`src/rtl/lut_exp_pkg.sv`:
```
// Shared types and constants for the LUT-based exponential unit.
// The default table below is only used when LUT_EXP_DEFAULT_TABLE_EN is defined.
package lut_exp_pkg;

  localparam int LUT_IN_W     = 8;
  localparam int LUT_IDX_W    = 4;
  localparam int LUT_OUT_W    = 12;
  localparam int LUT_OUT_FRAC = 8;

  typedef logic [LUT_OUT_W-1:0] entry_t;

  // round(e^k * 256) clamped to 4095, indexed by the two's-complement pattern of k
  localparam entry_t LUT_EXP_DEFAULT_TABLE [16] = '{
    12'd256,  12'd696,  12'd1892, 12'd4095,
    12'd4095, 12'd4095, 12'd4095, 12'd4095,
    12'd0,    12'd0,    12'd1,    12'd2,
    12'd5,    12'd13,   12'd35,   12'd94
  };

  function automatic int calc_fw(input int in_w, input int idx_w);
    return in_w - idx_w;
  endfunction

endpackage

```
`src/rtl/lut_exp_table.sv`:
```
// Exp table register file: one write port, two combinational read ports.
// Reads see the pre-write contents in the cycle of a write (read-before-write).
module lut_exp_table
  import lut_exp_pkg::*;
#(
  parameter int IDX_W    = 4,
  parameter int OUT_W    = 12,
  parameter int OUT_FRAC = 8
) (
  input  logic             clk,
  input  logic             rst,
  input  logic             we,
  input  logic [IDX_W-1:0] waddr,
  input  logic [OUT_W-1:0] wdata,
  input  logic [IDX_W-1:0] raddr0,
  output logic [OUT_W-1:0] rdata0,
  input  logic [IDX_W-1:0] raddr1,
  output logic [OUT_W-1:0] rdata1
);

  localparam int DEPTH = 1 << IDX_W;

  logic [OUT_W-1:0] mem [DEPTH];

  always_ff @(posedge clk or posedge rst) begin
    if (rst) begin
      for (int k = 0; k < DEPTH; k++) begin
`ifdef LUT_EXP_DEFAULT_TABLE_EN
        mem[k] <= OUT_W'(LUT_EXP_DEFAULT_TABLE[k[3:0]]);
`else
        mem[k] <= OUT_W'(1) << OUT_FRAC;
`endif
      end
    end else if (we) begin
      mem[waddr] <= wdata;
    end
  end

  assign rdata0 = mem[raddr0];
  assign rdata1 = mem[raddr1];

endmodule

```
`src/rtl/lut_exp_interp.sv`:
```
// Pipelined e^x unit: table lookup plus linear interpolation, 3-stage valid/ready stream.
// Optional LUT_EXP_DEFAULT_TABLE_EN: table resets to the packaged e^k values.
module lut_exp_interp
  import lut_exp_pkg::*;
#(
  parameter int IN_W     = 8,
  parameter int IDX_W    = 4,
  parameter int OUT_W    = 12,
  parameter int OUT_FRAC = 8
) (
  input  logic             clk,
  input  logic             rst,
  input  logic             in_valid,
  output logic             in_ready,
  input  logic [IN_W-1:0]  in_x,
  output logic             out_valid,
  input  logic             out_ready,
  output logic [OUT_W-1:0] out_scale,
  output logic             out_edge,
  input  logic             cfg_we,
  input  logic [IDX_W-1:0] cfg_addr,
  input  logic [OUT_W-1:0] cfg_data
);

  localparam int FW     = calc_fw(IN_W, IDX_W);
  localparam int PW     = OUT_W + 1 + FW;
  localparam int STAGES = 3;

  if (FW < 1) begin : g_bad_fw
    $error("lut_exp_interp: IN_W must exceed IDX_W");
  end

`ifdef LUT_EXP_DEFAULT_TABLE_EN
  if (IDX_W != 4 || OUT_W != 12 || OUT_FRAC != 8) begin : g_bad_cfg
    $error("lut_exp_interp: default table needs IDX_W=4, OUT_W=12, OUT_FRAC=8");
  end
`endif

  typedef struct packed {
    logic [OUT_W-1:0] ti;
    logic [OUT_W-1:0] tn;
    logic [FW-1:0]    f;
    logic             at_edge;
  } s1_t;

  typedef struct packed {
    logic [OUT_W-1:0] ti;
    logic [PW-1:0]    p;
    logic             at_edge;
  } s2_t;

  logic              en;
  logic [STAGES:1]   vld_pipe;
  logic [IDX_W-1:0]  idx_i, idx_n;
  logic [FW-1:0]     frac;
  logic              at_max;
  logic [OUT_W-1:0]  rd_i, rd_n;
  s1_t               s1;
  s2_t               s2;
  logic signed [PW-1:0] d_c, f_c, p_c;
  logic [OUT_W-1:0]  res_c;

  // whole pipe advances together; bubbles stay in place
  assign en        = out_ready || !out_valid;
  assign in_ready  = en;
  assign out_valid = vld_pipe[STAGES];

  assign idx_i  = in_x[IN_W-1 -: IDX_W];
  assign frac   = in_x[FW-1:0];
  assign at_max = (idx_i == {1'b0, {(IDX_W-1){1'b1}}});
  // -1 wraps to 0 naturally; only the top positive index has no right neighbour
  assign idx_n  = at_max ? idx_i : idx_i + 1'b1;

  lut_exp_table #(
    .IDX_W    (IDX_W),
    .OUT_W    (OUT_W),
    .OUT_FRAC (OUT_FRAC)
  ) u_tbl (
    .clk    (clk),
    .rst    (rst),
    .we     (cfg_we),
    .waddr  (cfg_addr),
    .wdata  (cfg_data),
    .raddr0 (idx_i),
    .rdata0 (rd_i),
    .raddr1 (idx_n),
    .rdata1 (rd_n)
  );

  assign d_c = $signed(PW'(s1.tn)) - $signed(PW'(s1.ti));
  assign f_c = $signed(PW'(s1.f));
  assign p_c = d_c * f_c;

  // floor-shift keeps the result inside [T[i],T[n]], so low OUT_W bits are exact
  assign res_c = s2.ti + OUT_W'($signed(s2.p) >>> FW);

  always_ff @(posedge clk or posedge rst) begin
    if (rst) begin
      vld_pipe  <= '0;
      s1        <= '0;
      s2        <= '0;
      out_scale <= '0;
      out_edge  <= 1'b0;
    end else if (en) begin
      vld_pipe   <= {vld_pipe[STAGES-1:1], in_valid};
      s1.ti      <= rd_i;
      s1.tn      <= rd_n;
      s1.f       <= frac;
      s1.at_edge <= at_max && (frac != '0);
      s2.ti      <= s1.ti;
      s2.p       <= p_c;
      s2.at_edge <= s1.at_edge;
      out_scale  <= res_c;
      out_edge   <= s2.at_edge;
    end
  end

endmodule

```
`config.mk`:
```
export PLATFORM = ihp-sg13g2
export DESIGN_NAME = lut_exp_interp
export DESIGN_NICKNAME = d
export VERILOG_FILES = /design/src/rtl/lut_exp_pkg.sv /design/src/rtl/lut_exp_table.sv /design/src/rtl/lut_exp_interp.sv
export SDC_FILE = /design/constraint.sdc
export NUM_CORES = 1
export LEC_CHECK = 0
export BUFFER_PORTS_ARGS = -buffer_cell sg13g2_buf_2
export CORE_UTILIZATION = 48
export CTS_CLUSTER_DIAMETER = 120
export DETAILED_ROUTE_END_ITERATION = 6
export GPL_TIMING_DRIVEN = 0
export PLACE_DENSITY = 0.65
export SKIP_LAST_GASP = 1
export SYNTH_ARGS = -nofsm -noshare
export SYNTH_HDL_FRONTEND = slang
export SYNTH_SLANG_ARGS = --single-unit
```
`constraint.sdc`:
```
create_clock -name clk -period 5.97 [get_ports clk]
set_clock_uncertainty 0.05 [all_clocks]
set_input_delay 0.8955 -clock clk [delete_from_list [all_inputs] [get_ports clk]]
set_output_delay 0.8955 -clock clk [all_outputs]
set_load 0.05 [all_outputs]
```
==> impl_metrics.ini, run 1 <==
[synthesis]
synth.distinct_cells = 41
syn_avg_cell_area_um2 = 20.1
synth_fp_nets = 1523
netlist_area_mm2 = 0.0300
ys_ff_latch = 262
ys_warn_count = 1
synthCells = 1494
yosysSeqAreaShare_pct = 42.8
synth_top_flop_cell = dfrbpq_1

[routing]
highest_layer = Metal5
first_iter_violations = 861
dr_wl_metal4_um = 2860
drc = 0
dr.pass1.iters = 4
viasPerCell = 7.39
drt.antenna.violating_nets = 0
wl_metal3_um = 28500
wirelength_um = 66500
wl_metal2_um = 35100
vias = 12600
wl_per_cell_um = 38.9

[floorplanning]
core_mm2 = 0.0613
placementRows = 65
initial_core_util_pct = 48.9
taps = 0
die_y_um = 285
die_w_um = 285
die-area_mm2 = 0.0812
boundaryPins = 44

[timing]
slew_headroom_pct = 76.7
period_share_pct = 75.6
tns_ps = 0
fmax_ghz = 0.222
worstMarginPinSlew_ps = 585
setup_viol = 0
period_needed_ps = 4510
fanout_violations = 0
slew_violations = 0
finalHoldViolations = 0
grt_setup_unrepaired = no
hold_slack_ps = 232

[final_layout]
final_nets = 1731
drive_gt1_share_pct = 7.72
antenna_cells = 0
layout_common_cells = buf_1, dfrbpq_1, mux2_1, mux4_1, nor2_1
final_area_mm2 = 0.0333
final_common_cell = buf_1
post-route-util_pct = 54.3
syn2layout_area_growth_pct = 11.1

[clock_tree]
cts_root_buf = buf_8
cts_setup_buffers = 0
cts_hold_buffers = 0
cts_sinks = 262
cts_max_path_buffers = 3
clk_latency_ps = 310
cts_buffers = 43
cts_tree = built
path_clk_slew_ps = 30
cts_resized = 0
htreeDepth = 3

[status]
status = finished clean

[global_routing]
grt_usage_pct = 10.6
gr-total-overflow = 0
grt_pass1_wl_um = 98400
grt_pass1_vias = 12600
grt_max_degree = 9
antenna_found_initial = 0

[worst_setup_path]
cp_max_fo = 8
start_kind = register
setup.worst_path.end_class = register
reg2reg_from = s1[17]$_DFFE_PP0P_
required_ps = 6100
critPathSlowestCell = nor4_1
crit_type = reg -> reg
r2r_slack_ps = 1460
cpMostUsedCell = xnor2_1
slowest_delay_ps = 320
r2r_cells = 28
arrival_ps = 4640
rr_endpoint = s2[16]$_DFFE_PP0P_

[place]
place_area_mm2 = 0.0312
port_buffers = 25
dpl.hpwl_um = 50900
gp_congestion = 0.471

[power]
power.leakage_nw = 1980
power_density_mw_per_mm2 = 277
irDropWorstVdd_mv = 5.70
power.total_mw = 9.23

[min_path]
hold_end = vld_pipe[3]$_DFFE_PP0P_
hold_class = reg -> reg
min_from = vld_pipe[2]$_DFFE_PP0P_
min_path_cells = 1

[flow_run]
drv_cap = 0
-- sequential cells by signal, indices dropped and copies added (netlist names) --
register   cells
f_c            4
out_scale     12
u_tbl.mem    192
s1            25
s2            25
out_edge       1
vld_pipe       3
-- report_power, final --
part	total, mW	switching (mW)	internal [mW]
Clock	1.67	0.561	1.11
Sequential	3.33	0.238	3.09
Combinational	4.23	2.22	2.01
Total	9.23	3.02	6.21
-- critical path: cells and delay by family, from the launching register on --
family          cells  cell delay, ps
compound gates      7            1020
xor+xnor            5             760
buf+inv             7             870
flops               1             210
mux                 1             200
simple gates        8            1280
-- synthesized netlist by cell type, types with 6 or more instances --
cell	instances	area, µm²
a221oi_1	19	276
nor2b_1	20	181
xor2_1	22	319
a22oi_1	17	184
and2_1	18	163
mux4_1	120	4570
dfrbpq_1	262	12800
nor3_1	30	272
a21o_1	23	292
or2_1	14	127
a21oi_1	77	699
buf_8	6	142
buf_1	143	1040
nor2_1	98	711
buf_4	8	116
nand3_1	29	263
inv_1	32	174
and4_1	7	102
o21ai_1	70	635
buf_2	21	191
xnor2_1	75	1090
and3_1	6	76.2
nand2b_1	27	245
nand2_1	84	610
nand4_1	10	109
mux2_1	219	3970
-- through the flow --
stage,instances,worst slack [ps]
2_1_floorplan,1494,391
3_3_place_gp,1519,-1390
3_5_place_dp,1657,1490
4_1_cts,1709,1460
5_1_grt,1709,1110
6_report,1709,1460
-- kinds of logic after synthesis --
kind of cell / Yosys count / synth area share (%)
AOI/OAI and AO/OA: 210 / 7.15
muxes: 340 / 28.6
DFF: 262 / 42.8
buffers and inverters: 213 / 5.87
xor gates and xnor gates: 97 / 4.70
and+or+nand+nor: 372 / 10.9
-- worst max path at each step --
stage,slack (ps),end,cells after the start,from
after floorplan,390,f_c[0]$_DFFE_PP0P_,1,rst
after global placement,-1390,u_tbl.mem[36]$_DFFE_PP0P_,2,rst
after detailed placement,1490,s2[16]$_DFFE_PP0P_,28,s1[17]$_DFFE_PP0P_
after CTS,1460,s2[16]$_DFFE_PP0P_,28,s1[17]$_DFFE_PP0P_
after global routing,1110,s2[16]$_DFFE_PP0P_,28,s1[17]$_DFFE_PP0P_
final,1460,s2[16]$_DFFE_PP0P_,28,s1[17]$_DFFE_PP0P_
-- metal layers --
layer   vias to the layer above  track usage (%)
Metal2                     6130             27.0
Metal4                        8            0.290
Metal1                     6119                -
Metal5                        -                0
Metal3                      379             16.1
-- cell type report --
type                            count  area [µm²]
Fill cell                        3200       28000
Clock buffer                       50        2070
Inverter                           33         181
Multi-Input combinational cell   1019       15400
Timing Repair Buffer              163        1230
Clock inverter                      2        16.3
Sequential cell                   262       12800
Buffer                            180        1580
(Power assumes the default switching activity.)
==> inputs of run 2 (changes only) <==
- ABC_AREA: unset -> 1
- PLACE_DENSITY: 0.65 -> 0.68
- clock period: 5.97 -> 3.8 ns (I/O delays scaled with it)
==> run 2 against run 1 <==
Against the previous run: clock-buffer cell count down 1; cell area down 2.7%; die area down 3.4%; combinational power down 2%; core utilization up 0.54 points; cell count up 40%; synthesized cell count up 42%; worst setup slack worse by 990 ps; via count up 35%; critical path depth down 13; sequential share of layout area up 1.1 points; non-clock buffer count up 35; largest cell class unchanged.
==> impl_metrics.ini, run 2 <==
[status]
status = finished clean

[synthesis]
ys_top_cells_by_area = dfrbpq_1, o21ai_1, nand2_1
yosysTopAreaCellShare_pct = 44.6
synth_top_flop_cell = dfrbpq_1
yosys.area.top_type = dfrbpq_1
synthXorXnorAreaFrac_pct = 2.92
synth-simple-area-share_pct = 21.9
synth_comb_area_leader = compound AO/OA/AOI/OAI gates
synthTopCellsByCount = nand2_1, o21ai_1, dfrbpq_1
syn_avg_cell_area_um2 = 13.5
ys_ff_latch = 262
netlist_area_mm2 = 0.0288
yosysSeqAreaShare_pct = 44.6
muxShareOfSynthArea_pct = 0.189
synthCells = 2126
synth_fp_nets = 2155
synth.distinct_cells = 31
ys_warn_count = 1
synth.most_common_cell = nand2_1
synth_compound_area_share_pct = 22.4

[clock_tree]
path_clk_slew_ps = 30
htreeDepth = 3
clk_latency_ps = 320
cts_root_buf = buf_8
cts_buffers = 42
cts_hold_buffers = 0
cts_setup_buffers = 0
cts_max_path_buffers = 3
cts_sinks = 262
cts_tree = built
cts_resized = 0

[timing]
slew_violations = 0
worstMarginPinSlew_ps = 431
hold_slack_ps = 238
period_needed_ps = 3330
finalHoldViolations = 0
fmax_ghz = 0.300
slew_headroom_pct = 82.8
period_share_pct = 87.6
fin_ws_ps = 470
grt_setup_unrepaired = no
setup_viol = 0
fanout_violations = 0

[worst_setup_path]
critPathSlowestCell = nor3_1
start_kind = primary input
slowest_delay_ps = 420
path_cells = buf_1, buf_1, inv_1, nor3_1, nor2_1, inv_1, buf_1, buf_1, buf_1, buf_1, buf_1, a221oi_1, o21ai_1, and2_1, a22oi_1
cpMostUsedCell = buf_1
arrival_ps = 3470
crit_type = in -> reg
required_ps = 3940
setup.worst_path.end_class = register
cp_top_family = buffers and inverters
cp_max_fo = 8
critPathBufInv = 9

[final_layout]
syn2layout_area_growth_pct = 12.5
layout_common_cells = nand2_1, o21ai_1, buf_1, dfrbpq_1, a21oi_1
drive_gt1_share_pct = 6.58
reg_top3 = u_tbl.mem x192, s1 x25, s2 x25
final_nets = 2407
fillers = 3378
largest_register_ffs = 192
final_area_mm2 = 0.0324
top_register = u_tbl.mem
final_common_cell = nand2_1
antenna_cells = 0

[routing]
wl_metal3_um = 36300
vias = 17000
dr.pass1.iters = 5
wirelength_um = 87200
dr_wl_metal4_um = 12400
highest_layer = Metal5
wl_metal2_um = 37100
drc = 0
viasPerCell = 7.15
wl_per_cell_um = 36.6
drt.antenna.violating_nets = 0
first_iter_violations = 1709

[floorplanning]
boundaryPins = 44
taps = 0
core_mm2 = 0.0591
die-area_mm2 = 0.0784
initial_core_util_pct = 48.7
placementRows = 64
die_w_um = 280
die_y_um = 280

[global_routing]
grt_max_degree = 9
antenna_found_initial = 0
grt_pass1_wl_um = 124000
grt_usage_pct = 14.3
grt_pass1_vias = 16100
gr-total-overflow = 0

[power]
power.leakage_nw = 1840
power_density_mw_per_mm2 = 363
irDropWorstVdd_mv = 8.63

[place]
place_area_mm2 = 0.0304
dpl.hpwl_um = 70700
gp_congestion = 0.628
port_buffers = 29
preCtsSetupSlack_ps = 366

[flow_run]
drv_cap = 0

[min_path]
hold_class = reg -> reg
[run 2: final cells by class]
type                            count  area (µm²)  area share (%)
Inverter                          186        1060            3.26
Timing Repair Buffer              208        1560            4.82
Clock buffer                       49        2030            6.25
Sequential cell                   262       12800            39.6
Multi-Input combinational cell   1508       13600            42.1
Clock inverter                      2        10.9          0.0336
Buffer                            170        1260            3.90
[run 2: worst paths after layout]
kind                                        endpoint  slack, ps  cells after the start               startpoint
setup / recovery                  s1[12]$_DFFE_PP0P_        470                     15                  in_x[6]
hold / removal               vld_pipe[3]$_DFFE_PP0P_        240                      2  vld_pipe[2]$_DFFE_PP0P_
setup reg to reg                  s2[16]$_DFFE_PP0P_        600                     28       f_c[3]$_DFFE_PP0P_
hold reg to reg              vld_pipe[3]$_DFFE_PP0P_        240                      2  vld_pipe[2]$_DFFE_PP0P_
max in group asynchronous  u_tbl.mem[37]$_DFFE_PP0P_       2070                      7                      rst
min in group asynchronous   u_tbl.mem[8]$_DFFE_PP1P_        830                      4                      rst
[run 2: cells by family (layout without fill, tap and decap cells)]
| group | after synthesis | after routing |
|---|---|---|
| and+or+nand+nor | 777 | 777 |
| AOI/OAI and AO/OA | 670 | 670 |
| buffers and inverters | 356 | 615 |
| DFF | 262 | 262 |
| xor gates and xnor gates | 58 | 58 |
| muxes | 3 | 3 |
[run 2: per-layer routing]
layer / GRT usage (%) / up-vias
Metal5: 0.297 / -
Metal4: 3.47 / 147
Metal3: 21.9 / 1220
Metal2: 33.0 / 7873
Metal1: - / 7805
[run 2: report_power, final]
group	switching (mW)	internal (mW)
registers	0.389	4.67
clock network	0.878	1.70
logic	2.62	1.52
total	3.88	7.88
[run 2: worst min-delay path: cells and delay by family (launching register included)]
| family | cells | cell delay, ps |
|---|---|---|
| and+or+nand+nor | 1 | 50 |
| buffers and inverters | 1 | 40 |
| DFF | 1 | 160 |
[run 2: through the flow]
step           util [%]  power (mW)  setup TNS [ps]  cells
2_1_floorplan         -        8.01               0   2126
6_report           54.8        11.8               0   2385
3_3_place_gp       49.2        8.96          -31560   2155
3_5_place_dp       51.4        9.13               0   2334
4_1_cts            54.8        11.7               0   2385
5_1_grt            54.8        12.3               0   2385
